===== config.mk =====
export PLATFORM = ihp-sg13g2
export DESIGN_NAME = sw_dev_if
export DESIGN_NICKNAME = d
export VERILOG_FILES = /design/src/rtl/sw_dev_if.sv
export SDC_FILE = /design/constraint.sdc
export NUM_CORES = 1
export LEC_CHECK = 0
export BUFFER_PORTS_ARGS = -buffer_cell sg13g2_buf_2
export CORE_AREA = 18 18 81 84
export CTS_CLUSTER_DIAMETER = 30
export DETAILED_ROUTE_END_ITERATION = 10
export DIE_AREA = 0 0 99 102
export PLACE_DENSITY = 0.84
export SYNTH_ARGS = -nofsm -noshare
export SYNTH_HDL_FRONTEND = slang
export SYNTH_SLANG_ARGS = --single-unit

===== constraint.sdc =====
create_clock -name clk_i -period 1.6 [get_ports clk_i]
set_input_delay 0.08 -clock clk_i [delete_from_list [all_inputs] [get_ports clk_i]]
set_output_delay 0.08 -clock clk_i [all_outputs]
set_load 0.005 [all_outputs]

===== src/rtl/sw_dev_if.sv =====
// Device-side endpoint of a switch port. It bridges host valid/ready streams to the port's 4-phase TX/RX handshakes.
// Optional TX acknowledge timeout: define SW_DEV_IF_TIMEOUT_EN.
module sw_dev_if #(
  parameter int DW     = 4,
  parameter int AW_DEV = 2,
  parameter int TO_CYC = 16
) (
  input  logic               clk_i,
  input  logic               rst_ni,
  // host TX stream
  input  logic               tx_valid,
  output logic               tx_ready,
  input  logic [DW-1:0]      tx_data,
  input  logic [AW_DEV:0]    tx_adr,
  output logic               tx_done,
  output logic               tx_err,
  // port TX handshake (this block initiates)
  output logic               validtx,
  output logic [DW-1:0]      dat_tx,
  output logic [AW_DEV:0]    adr_tx,
  input  logic               acktx,
  // port RX handshake (this block responds)
  input  logic               validrx,
  input  logic [DW+AW_DEV:0] dat_rx,
  output logic               ackrx,
  // host RX stream
  output logic               rx_valid,
  input  logic               rx_ready,
  output logic [DW-1:0]      rx_data,
  output logic [AW_DEV:0]    rx_adr
);

  if (TO_CYC < 2) begin : g_bad_to_cyc
    $error("sw_dev_if: TO_CYC must be at least 2");
  end

  typedef enum logic [1:0] {T_IDLE, T_REQ, T_REL} tx_state_t;
  typedef enum logic       {R_IDLE, R_ACK}        rx_state_t;

  tx_state_t tx_state;
  rx_state_t rx_state;
  logic      ack_min;
  logic      to_hit;

`ifdef SW_DEV_IF_TIMEOUT_EN
  localparam int            CW      = $clog2(TO_CYC + 1);
  localparam logic [CW-1:0] TO_LAST = CW'(TO_CYC - 1);

  logic [CW-1:0] to_cnt;

  // acktx in the timeout cycle suppresses the timeout, so the ack always wins.
  assign to_hit = (tx_state == T_REQ) && !acktx && (to_cnt == TO_LAST);

  always_ff @(posedge clk_i or negedge rst_ni) begin
    if (!rst_ni) begin
      to_cnt <= '0;
      tx_err <= 1'b0;
    end else begin
      tx_err <= to_hit;
      if (tx_state == T_IDLE)
        to_cnt <= '0;
      else if ((tx_state == T_REQ) && !acktx && !to_hit)
        to_cnt <= to_cnt + CW'(1);
    end
  end
`else
  assign to_hit = 1'b0;
  assign tx_err = 1'b0;
`endif

  // TX initiator: registered outputs, one transfer in flight.
  always_ff @(posedge clk_i or negedge rst_ni) begin
    if (!rst_ni) begin
      // NOTE: the async reset clears validtx at once, abandoning a handshake in flight.
      tx_state <= T_IDLE;
      tx_ready <= 1'b1;
      validtx  <= 1'b0;
      dat_tx   <= '0;
      adr_tx   <= '0;
      tx_done  <= 1'b0;
    end else begin
      // NOTE: all state uses non-blocking updates, so every branch reads pre-edge values.
      tx_done <= 1'b0;
      case (tx_state)
        T_IDLE: begin
          if (tx_valid && tx_ready) begin
            dat_tx   <= tx_data;
            adr_tx   <= tx_adr;
            // A stale acktx defers the request until the port releases it.
            validtx  <= !acktx;
            tx_ready <= 1'b0;
            tx_state <= T_REQ;
          end
        end
        T_REQ: begin
          if (validtx && acktx) begin
            validtx  <= 1'b0;
            tx_state <= T_REL;
          end else if (to_hit) begin
            validtx  <= 1'b0;
            tx_ready <= 1'b1;
            tx_state <= T_IDLE;
          end else if (!validtx && !acktx) begin
            validtx <= 1'b1;
          end
        end
        T_REL: begin
          if (!acktx) begin
            tx_done  <= 1'b1;
            tx_ready <= 1'b1;
            tx_state <= T_IDLE;
          end
        end
        default: begin
          validtx  <= 1'b0;
          tx_ready <= 1'b1;
          tx_state <= T_IDLE;
        end
      endcase
    end
  end

  // RX responder: one-word buffer. ackrx is held at least two cycles for the port's edge detector.
  always_ff @(posedge clk_i or negedge rst_ni) begin
    if (!rst_ni) begin
      rx_state <= R_IDLE;
      ackrx    <= 1'b0;
      ack_min  <= 1'b0;
      rx_valid <= 1'b0;
      rx_data  <= '0;
      rx_adr   <= '0;
    end else begin
      case (rx_state)
        R_IDLE: begin
          if (validrx && (!rx_valid || rx_ready)) begin
            rx_data  <= dat_rx[DW-1:0];
            rx_adr   <= dat_rx[DW+AW_DEV:DW];
            rx_valid <= 1'b1;
            ackrx    <= 1'b1;
            ack_min  <= 1'b0;
            rx_state <= R_ACK;
          end else if (rx_valid && rx_ready) begin
            rx_valid <= 1'b0;
          end
        end
        R_ACK: begin
          if (rx_valid && rx_ready)
            rx_valid <= 1'b0;
          if (ack_min && !validrx) begin
            ackrx    <= 1'b0;
            rx_state <= R_IDLE;
          end else begin
            ack_min <= 1'b1;
          end
        end
        default: begin
          ackrx    <= 1'b0;
          rx_state <= R_IDLE;
        end
      endcase
    end
  end

endmodule


# [After elaboration in Yosys (flattened, before gate mapping)]
# Index checks and enable logic that the tools add are counted.
# W data, S select, Z words.
[totals] ff_bits=23 in_bits=20 output_inout_bits=20 elab_cells=68
[classes] n_eq_ne=9 muxes=25 bitwise_logic=3 n_reduce_logical=19
[op_table] cell="$mux W1" n=15
[op_table] cell="$ne A2 B2 Y1 const B" n=5
[op_table] cell="$reduce_and A3 Y1" n=3
[op_table] cell="$pmux W1 S2" n=4
[op_table] cell="$reduce_and A2 Y1" n=4
[op_table] cell="$logic_and A1 B1 Y1" n=6
[op_table] cell="$mux W2" n=3
[op_table] cell="$pmux W1 S3" n=2
[op_table] cell="$pmux W2 S3" n=1
[op_table] cell="$logic_not A1 Y1" n=4
[op_table] cell="$ne A3 B3 Y1 const B" n=1
[op_table] cell="$not A1 Y1" n=3
[op_table] cell="$eq A2 B1 Y1 const B" n=1
[op_table] cell="$eq A2 B2 Y1 const B" n=1
[op_table] cell="$logic_not A2 Y1" n=1
[op_table] cell="$ne A2 B1 Y1 const B" n=1
[op_table] cell="$logic_or A1 B1 Y1" n=1

# [Logic depth before layout (Yosys ltp)]
# Gate-level depths: netlist of run 1.
[logic_depth] depth_word=5 ltp_mapped=4 depth_no_buf=3

# [Worst setup path before layout of run 1]
# No wires, ideal clock.
[synth_timing] path_type="flip-flop to flip-flop" from="register tx_state[1]" to="register adr_tx[0]" setup_time_ns=0.118 arrival_time_ns=0.627 required_time_ns=1.482 slack_ns=0.856 path_stages_with_launch=5 n_path_buf=1 synth_period_minus_slack_ns=0.744 path_cell_list="dfrbpq_1 -> nand2b_1 -> or3_1 -> buf_4 -> mux2_1"
[synth_between] elab_chain_len=2
[synth_lines] element="from (decl)" line_no="40" text="tx_state_t tx_state;"
[synth_lines] element="from (signal assigned)" line_no="75" text="tx_state <= T_IDLE;"
[synth_lines] element="from (signal assigned)" line_no="92" text="tx_state <= T_REQ;"
[synth_lines] element="from (signal assigned)" line_no="98" text="tx_state <= T_REL;"
[synth_lines] element="$logic_not A2 Y1" line_no="84" text="case (tx_state)"
[synth_lines] element="$reduce_and A2 Y1 (no line)"
[synth_lines] element="to (signal assigned)" line_no="88" text="adr_tx <= tx_adr;"
[synth_lines] element="to (decl)" line_no="20" text="output logic [AW_DEV:0] adr_tx,"
# No other way between the ends.
# A chain may end at the register's enable or synchronous reset.

# [Worst setup path after layout of run 1]
[layout_timing] from="register rx_valid" to="register rx_adr[2]"
[layout_between] elab_chain_len=4
[layout_lines] element="from (decl)" line_no="27" text="output logic rx_valid,"
[layout_lines] element="from (signal assigned)" line_no="129" text="rx_valid <= 1'b0;"
[layout_lines] element="from (signal assigned)" line_no="138" text="rx_valid <= 1'b1;"
[layout_lines] element="from (signal assigned)" line_no="143" text="rx_valid <= 1'b0;"
[layout_lines] element="$logic_not A1 Y1" line_no="135" text="if (validrx && (!rx_valid || rx_ready)) begin"
[layout_lines] element="$logic_or A1 B1 Y1" line_no="135"
[layout_lines] element="$logic_and A1 B1 Y1" line_no="135"
[layout_lines] element="$reduce_and A2 Y1 (no line)"
[layout_lines] element="to (signal assigned)" line_no="137" text="rx_adr <= dat_rx[DW+AW_DEV:DW];"
[layout_lines] element="to (decl)" line_no="30" text="output logic [AW_DEV:0] rx_adr"
# No other way between the ends.

==> results of run 1 <==
==> worst register-to-register path: cells and delay by family (launching register included) <==
kind	cells	stage delay, ns
flip-flops	1	0.19
multiplexers	1	0.22
AND/OR/NAND/NOR	2	0.44
==> cells by family (layout without fill, tap and decap cells) <==
family / after synthesis / in the layout / synth area share, %
AO/OA/AOI/OAI: 10 / 10 / 5.56
buffers and inverters: 8 / 52 / 3.74
flip-flops: 23 / 23 / 66.3
multiplexers: 14 / 14 / 15.0
other: 1 / 1 / 0.427
AND/OR/NAND/NOR: 17 / 17 / 8.97
==> Yosys cell counts <==
library cell	count	area share, %
nor2b_1	3	1.6
nand2_1	4	1.7
nand3_1	2	1.1
tielo	1	0.43
and3_1	1	0.75
buf_4	2	1.7
nor2_1	1	0.43
mux2_1	14	15
dfrbpq_1	23	66
o21ai_1	8	4.3
a21o_1	1	0.75
nor3_1	1	0.53
a21oi_1	1	0.53
nand2b_1	4	2.1
or3_1	1	0.75
buf_1	1	0.43
inv_1	5	1.6
==> area by class of cell <==
cell class	instances	area, um^2
flip-flops and latches	23	1130
fillers	238	1930
tie cells	1	7.26
multi-input cells	41	501
repair buffers	41	367
inverters	5	27.2
clock buffers	5	45.4
clock inverters	1	5.44
==> flip-flops by register name, indices dropped and copies added (netlist names) <==
| register | cells |
|---|---|
| ack_min | 1 |
| adr_tx | 3 |
| tx_state | 2 |
| tx_done | 1 |
| rx_adr | 3 |
| rx_valid | 1 |
| rx_state | 1 |
| tx_ready | 1 |
| rx_data | 4 |
| validtx | 1 |
| dat_tx | 4 |
| ackrx | 1 |
==> final timing paths <==
check,cells after the start,start,slack [ns],to
setup / recovery,3,rx_valid,0.63,rx_adr[2]
hold / removal,2,acktx,0.02,tx_done
setup reg to reg,3,rx_valid,0.63,rx_adr[2]
hold reg to reg,1,ack_min,0.30,rx_state
max in group asynchronous,3,rst_ni,1.06,rx_adr[0]
min in group asynchronous,1,rst_ni,0.10,adr_tx[2]
==> routing by layer <==
metal | up-vias | wire, um
Metal1 | 350 | -
Metal2 | 284 | 1440
Metal4 | 0 | 2
Metal5 | - | 0
Metal3 | 2 | 1460
==> power breakdown <==
part	total [mW]	switching, mW	internal, mW
combinational	0.327	0.117	0.210
sequential	1.10	0.0801	1.02
clock	0.174	0.110	0.0643
total	1.60	0.307	1.30
==> per-stage QoR <==
| stage | setup slack, ns | instances |
|---|---|---|
| final | 0.630 | 117 |
| after global routing | 0.527 | 117 |
| after CTS | 0.617 | 117 |
| after detailed placement | 0.633 | 111 |
| after global placement | 0.700 | 111 |
| after floorplan | 0.856 | 73 |
==> cell usage in the layout, fill, tap and decap left out <==
master / count
o21ai_1: 8
or3_1: 1
a21o_1: 1
buf_2: 43
nand2b_1: 4
tielo: 1
dfrbpq_1: 23
and3_1: 1
nor2b_1: 3
buf_1: 3
a21oi_1: 1
nor2_1: 1
mux2_1: 14
inv_1: 6
nand3_1: 2
nand2_1: 4
nor3_1: 1
==> out/qor.csv, run 1 <==
metric,value,unit
p_leak,131,nW
use_metal4,0,%
drc,0,
routed_via_density,5.44,
crit_path_cell_trace,nand2b_1 -> nand3_1 -> mux2_1,
clockBufferDepth,2,
start_util,42.4,%
start_kind,register,
grt_busiest_layer,Metal2,
hpwlAfterDp,2.41,mm
min_period_over_period,60.6,%
worst_pin_slew,0.400,ns
crit_arrival,1.04,ns
grt_pass1_wl,4.34,mm
final_area,2080,um^2
slowest_stage,nand3_1,
die_width,99,um
min_path_type,in -> reg,
fin_tns_setup,0,ns
cts_tree,done,
grt-ovfl-total,0,
fin_total_pwr,1.60,mW
hold_buffers,0,
diodes,0,
core.rowCount,17,
areaGrowthSynthToFinish,22.4,%
htree_levels,2,
fp.dieH,102,um
clkLatencyLatePin,0.19,ns
max-vdd-ir-drop,4210,uV
hold_viol_final,0,
drv_fanout,0,
cpLargestDelayFamily,simple AND/OR/NAND/NOR gates,
period_minus_slack,0.970,ns
syn-num-nets,93,
syn_inst,73,
nets,138,
power.density,771,nW/um^2
drt-total-wl,2.90,mm
utilization,51.9,%
final_antenna_net_count,0,
syn-cell-area,1700,um^2
cts_root_buf,buf_2,
metal3_usage,7.17,%
via_count,636,
grtUsagemetal2,9.59,%
fmax,1030,MHz
skew,0.00349,ns
drt_first_pass_iters,3,
antenna_found_initial,0,
cts.repair.resized,0,
drv_cap,0,
drt_iter0_drc,21,
cts_made_buffers,5,
avgSynthCellArea,23.3,um^2
post_drt_wl_per_cell,24.8,um
critPathCaptureType,register,
outcome,"complete, no violations",
synth_cell_type_count,17,
grtUsageTotal,4.14,%
critical_path_peak_fanout,8,
cts_sinks,23,
cts_setup_buffers,0,
worstSetupPathType,reg -> reg,
io_pins,40,
path_clk_slew,0.06,ns
routabilityCongestion,0.543,
crit_required,1.67,ns
crit_buf_inv,0,
tap_cells,0,
die-area,10100,um^2
core-area,4010,um^2
numPortBuffers,38,
placed_cell_area,2030,um^2
synth_seq_cells,23,
ys.warnings.count,1,
grt_pass1_vias,676,
hold_ws,0.0239,ns
grt_max_degree,9,
layout-drive-gt1-share,36.8,%
maxSlewViolCount,0,
maxSlewHeadroom,84.0,%
rsz0062_at_grt,no,
finalSetupViolCount,0,
cpPeakStageDelay,0.36,ns
ys_seq_area_share,66.3,%
(Power assumes the default switching activity.)
==> inputs of run 2 (changes only) <==
- ABC_AREA: unset -> 1
- CORE_AREA: 18 18 81 84 -> unset
- CORE_MARGIN: unset -> 18
- CORE_UTILIZATION: unset -> 46
- DIE_AREA: 0 0 99 102 -> unset
- PLACE_DENSITY: 0.84 -> 0.87
- clock period: 1.6 -> 0.9 ns (I/O delays scaled with it)
==> run 2 against run 1 <==
Global-route usage grew 0.90 points. Maximum frequency rose by 24%. First-iteration DRC count rose by 19%. Clock-buffer cell count is the same. Highest routed layer unchanged.
==> out/qor.csv, run 2 <==
metric,value,unit,change
outcome,"complete, no violations",,
ys_seq_area_share,62.2,%,-4.2 points
worstHoldPathCells,3,,+1
top_layer_used,Metal4,,
netlist_top_cells_area,"dfrbpq_1, nand2_1, o21ai_1, inv_1, nand3_1",,
dr_wl_metal3,1.05,mm,-28%
min_from,dat_rx[1],,
avgSynthCellArea,16.8,um^2,-28%
synth_cell_type_count,19,,+2
core.rowCount,16,,-1
routabilityCongestion,0.490,,-9.8%
maxSlewHeadroom,93.5,%,+9.4 points
maxSlewViolCount,0,,unchanged
syn-cell-area,1810,um^2,+6.7%
placed_cell_area,2150,um^2,+6.1%
die_width,98.8,um,-0.23%
nets,177,,+28%
synth_seq_cells,23,,unchanged
worst_pin_slew,0.164,ns,-0.237 ns
fin_tns_setup,0,ns,unchanged
reg2reg_setup_slack,0.12,ns,-0.51 ns
utilization,58.8,%,+7.0 points
hold_ws,0.0207,ns,-0.00319 ns
core-area,3770,um^2,-5.9%
fin_ws,0.117,ns,-0.513 ns
grtUsageTotal,5.04,%,+0.90 points
min_path_type,in -> reg,,
path_clk_slew,0.07,ns,about the same
min_delay_worst_endpoint,rx_data[1],,
antenna_found_initial,0,,unchanged
place_ws,0.114,ns,-0.519 ns
power.density,1410,nW/um^2,+82%
cts_sinks,23,,unchanged
areaGrowthSynthToFinish,22.5,%,about the same
ys.flop_type,dfrbpq_1,,
period_minus_slack,0.783,ns,-0.187 ns
cts_root_buf,buf_2,,
grt_pass1_wl,5.02,mm,+16%
crit_required,0.96,ns,-0.71 ns
final_antenna_net_count,0,,unchanged
die-area,9760,um^2,-3.4%
crit_path_cell_trace,nor2_2 -> nand2_2 -> buf_2 -> o21ai_1,,
skew,0.00829,ns,+0.00480 ns
crit_arrival,0.85,ns,-0.19 ns
worstSetupPathType,reg -> reg,,
routed_via_density,5.07,,-6.7%
metal2Wirelength,2.18,mm,+51%
grt_pass1_vias,788,,+17%
io_pins,40,,unchanged
slowest_stage,dfrbpq_1,,
dpl.cell_count,149,,+34%
reg2reg_depth,4,,+1
reg_top3,"dat_tx x4, rx_data x4",,
synth_top_cell_area_share,62.2,%,-4.2 points
final_area,2220,um^2,+6.8%
hpwlAfterDp,2.75,mm,+14%
fmax,1280,MHz,+24%
final_cell_mix,"buf_2, nand2_1, dfrbpq_1",,
critical_path_peak_fanout,8,,unchanged
fin_total_pwr,3.12,mW,+95%
tap_cells,0,,unchanged
start_kind,register,,
numPortBuffers,38,,unchanged
fp.dieH,98.8,um,-3.2%
cpPeakStageDelay,0.23,ns,-0.13 ns
drt-total-wl,3.29,mm,+13%
htree_levels,2,,unchanged
yosysMostFrequentCell,nand2_1,,
drt_first_pass_iters,4,,+1
clkLatencyLatePin,0.19,ns,about the same
p_leak,111,nW,-15%
drv_cap,0,,unchanged
wl_metal4,57,um,+2800%
syn_inst,108,,+48%
post_drt_wl_per_cell,21.1,um,-15%
grt-ovfl-total,0,,unchanged
hold_viol_final,0,,unchanged
drt_iter0_drc,25,,+19%
max-vdd-ir-drop,10300,uV,+140%
diodes,0,,unchanged
syn-num-nets,128,,+38%
r2r-start,tx_state[0],,
via_count,791,,+24%
grt_max_degree,9,,unchanged
cts_setup_buffers,0,,unchanged
drc,0,,unchanged
final_common_cell,buf_2,,
min_period_over_period,87.0,%,+26 points
drv_fanout,0,,unchanged
nFillCells,205,,-14%
rsz0062_at_grt,no,,
critPathCaptureType,register,,
r2r-end,adr_tx[1],,
synth_area_leader_cell,dfrbpq_1,,
synthTopCellsByCount,"nand2_1, dfrbpq_1, inv_1",,
layout-drive-gt1-share,32.7,%,-4.1 points
ys.warnings.count,1,,unchanged
cts_tree,done,,
stdcell_count,156,,+33%
finalSetupViolCount,0,,unchanged
clockBufferDepth,2,,unchanged
cts_made_buffers,5,,unchanged
start_util,48.0,%,+5.7 points
[run 2: area by class of cell]
| class | instances | area (um^2) | area share [%] |
|---|---|---|---|
| flip-flops and latches | 23 | 1130 | 50.7 |
| multi-input cells | 59 | 499 | 22.5 |
| repair buffers | 46 | 417 | 18.8 |
| inverters | 21 | 120 | 5.39 |
| clock buffers | 5 | 45.4 | 2.04 |
| tie cells | 1 | 7.26 | 0.327 |
| clock inverters | 1 | 5.44 | 0.245 |
[run 2: where the power goes]
group          total [mW]  switching [mW]  internal (mW)
clock network       0.313           0.199          0.114
logic               0.759           0.394          0.365
registers            2.05           0.151           1.90
total                3.12           0.744           2.38
[run 2: what timing repair did]
| action | CTS | global route |
|---|---|---|
| hold buffers | 1 | 0 |
| endpoints found under the setup margin | 0 | 2 |
| resized for setup | 0 | 1 |
| hold endpoints to repair | 1 | 0 |
[run 2: kinds of logic (layout without fill, tap and decap cells)]
group	count (synthesis)	in the layout	share of synthesized area, %
compound gates	19	19	9.71
buf+inv	25	73	9.91
flops	23	23	62.2
other cells	1	1	0.400
simple gates	40	40	17.8
[run 2: worst max-delay path by stage]
stage | start | to | slack [ns]
2_1_floorplan | tx_state[0] | adr_tx[0] | 0.22
3_3_place_gp | rx_state | rx_data[3] | 0.18
3_5_place_dp | rx_state | rx_data[2] | 0.11
4_1_cts | rx_state | rx_data[2] | 0.09
5_1_grt | rx_state | rx_adr[0] | 0.03
6_report | tx_state[0] | adr_tx[1] | 0.12
[run 2: worst max-delay path: cells and delay by family (launching register included)]
family,cells,cell delay (ns)
AOI/OAI and AO/OA,1,0.09
and+or+nand+nor,2,0.20
buffers and inverters,1,0.13
DFF,1,0.23
[run 2: per-layer routing]
layer   up-vias  GRT usage, %
Metal2      334          15.2
Metal1      443             -
Metal3       14          6.16
Metal4        0             0
Metal5        -             0
==> inputs of run 3 (changes only) <==
- CTS_CLUSTER_SIZE: unset -> 5
- PLACE_DENSITY: 0.87 -> 0.73
==> run 3 against run 2 <==
Sequential power about the same. Combinational power increased by 0.7%. Critical path type unchanged. Die area unchanged. Total power increased by 0.19%. Clock-buffer cell count unchanged.
==> out/qor.csv, run 3 (synthesis results as in run 2) <==
metric,value,unit,change
clockBufferDepth,2,,unchanged
cts_made_buffers,5,,unchanged
reg_top3,"dat_tx x4, rx_data x4",,
hold_viol_final,0,,unchanged
finalSetupViolCount,0,,unchanged
via_count,814,,+2.9%
switching_share,23.3,%,-0.55 points
fin_ws,0.123,ns,+0.00650 ns
fp.dieH,98.8,um,unchanged
cts_root_buf,buf_2,,
areaGrowthSynthToFinish,29.3,%,
layout-drive-gt1-share,29.9,%,-2.8 points
place_ws,0.149,ns,+0.0350 ns
dpl.cell_count,150,,+0.67%
core-area,3770,um^2,unchanged
fin_total_pwr,3.13,mW,+0.19%
maxSlewHeadroom,91.3,%,-2.2 points
maxSlewViolCount,0,,unchanged
comb_power_share,24.4,%,about the same
nets,185,,+4.5%
die_width,98.8,um,unchanged
die-area,9760,um^2,unchanged
intPower,2.40,mW,+0.92%
skew,0.00530,ns,-0.00299 ns
path_clk_slew,0.07,ns,about the same
diodes,0,,unchanged
cpPeakStageDelay,0.23,ns,about the same
critical_path_peak_fanout,8,,unchanged
final_cell_mix,"buf_2, nand2_1, dfrbpq_1",,
routed_via_density,4.96,,-2.1%
final_common_cell,buf_2,,
routabilityCongestion,0.516,,+5.3%
min_delay_worst_endpoint,adr_tx[0],,
io_pins,40,,unchanged
core.rowCount,16,,unchanged
post_drt_wl_per_cell,19.4,um,-7.7%
grt_pass1_wl,4.75,mm,-5.3%
start_kind,register,,
fmax,1290,MHz,+0.84%
reg2reg_setup_slack,0.12,ns,about the same
final_antenna_net_count,0,,unchanged
dr_wl_metal3,1.41,mm,+34%
crit_path_cell_trace,nor2_2 -> nand2_2 -> buf_4 -> o21ai_1,,
drt_first_pass_iters,4,,unchanged
min_from,tx_adr[0],,
min_path_type,in -> reg,,
drt_iter0_drc,28,,+12%
hpwlAfterDp,2.62,mm,-4.8%
r2r-end,adr_tx[1],,
grt_pass1_vias,815,,+3.4%
cts_sinks,23,,unchanged
clkLatencyLatePin,0.19,ns,about the same
crit_arrival,0.84,ns,about the same
rsz0062_at_grt,no,,
min_period_over_period,86.3,%,-0.72 points
critPathCaptureType,register,,
drt-total-wl,3.19,mm,-3.0%
wl_metal4,61,um,+7.0%
p_sw,0.728,mW,-2.1%
regArea,1130,um^2,unchanged
grt-ovfl-total,0,,unchanged
grtUsageTotal,4.72,%,-0.32 points
slowest_stage,dfrbpq_1,,
crit_required,0.96,ns,about the same
power.density,1330,nW/um^2,-5.1%
htree_levels,2,,unchanged
p_clk_share,10.1,%,about the same
nFillCells,199,,-2.9%
stdcell_count,164,,+5.1%
drv_cap,0,,unchanged
worstSetupPathType,reg -> reg,,
fin_tns_setup,0,ns,unchanged
worst_pin_slew,0.219,ns,+0.0558 ns
max-vdd-ir-drop,12100,uV,+17%
numPortBuffers,38,,unchanged
metal2Wirelength,1.71,mm,-21%
cts_tree,done,,
outcome,"complete, no violations",,
multiInputGateArea,499,um^2,unchanged
r2r-start,tx_state[1],,
tap_cells,0,,unchanged
grt_max_degree,9,,unchanged
reg2reg_depth,4,,unchanged
p_leak,103,nW,-6.6%
drc,0,,unchanged
drv_fanout,0,,unchanged
antenna_found_initial,0,,unchanged
cts_setup_buffers,0,,unchanged
worstHoldPathCells,3,,unchanged
power_frac_seq,65.4,%,-0.2 points
period_minus_slack,0.777,ns,-0.00650 ns
start_util,48.0,%,unchanged
[run 3: cell types whose count changed in the layout (fill, tap and decap cells not counted), sizes merged]
| cell | change |
|---|---|
| buf | +1 |
| dlygate4sd3 | +7 |
[run 3: worst max-delay path by stage]
stage	from	end	depth (start not counted)
2_1_floorplan	tx_state[0]	adr_tx[0]	4
3_3_place_gp	rx_state	rx_data[3]	4
3_5_place_dp	tx_state[0]	adr_tx[1]	4
4_1_cts	tx_state[1]	adr_tx[1]	4
5_1_grt	tx_state[0]	adr_tx[1]	4
6_report	tx_state[1]	adr_tx[1]	4
[run 3: layout make-up]
type / count / area share [%]
tie: 1 / 0.310
clock buffer: 5 / 1.93
inverter: 21 / 5.11
clock inverter: 1 / 0.232
multi-input combinational: 59 / 21.3
timing repair buffer: 54 / 23.1
sequential: 23 / 48.1
[run 3: metal layers]
| metal | GRT usage (%) | part of all wire (%) |
|---|---|---|
| Metal4 | 0 | 1.9 |
| Metal5 | 0 | 0 |
| Metal3 | 7.78 | 44 |
| Metal2 | 11.5 | 54 |
[run 3: power groups by stage]
stage               Clock [mW]  Sequential, mW  Combinational (mW)
floorplan                    0            2.06               0.380
detailed placement           0            2.07               0.755
global placement             0            2.06               0.735
finish                   0.317            2.05               0.764
CTS                      0.329            2.05               0.758
global route             0.364            2.08               0.872
[run 3: critical path, delay by kind of cell, from the launching register on]
kind,cells,cell delay (ns)
AO/OA/AOI/OAI,1,0.08
buffers and inverters,1,0.12
flip-flops,1,0.23
AND/OR/NAND/NOR,2,0.22
[run 3: per-stage QoR]
| step | area (um^2) | utilization [%] | hold WS [ns] |
|---|---|---|---|
| 2_1_floorplan | 1810 | - | 0.101 |
| 3_3_place_gp | 2160 | 57.3 | 0.205 |
| 3_5_place_dp | 2160 | 57.3 | 0.211 |
| 4_1_cts | 2230 | 59.1 | 0.00846 |
| 5_1_grt | 2340 | 62.1 | 0.000736 |
| 6_report | 2340 | 62.1 | 0.0163 |
[run 3: timing repair]
action | in CTS | in global routing
hold buffers | 1 | 7
resized for setup | 0 | 0
hold endpoints to repair | 1 | 7
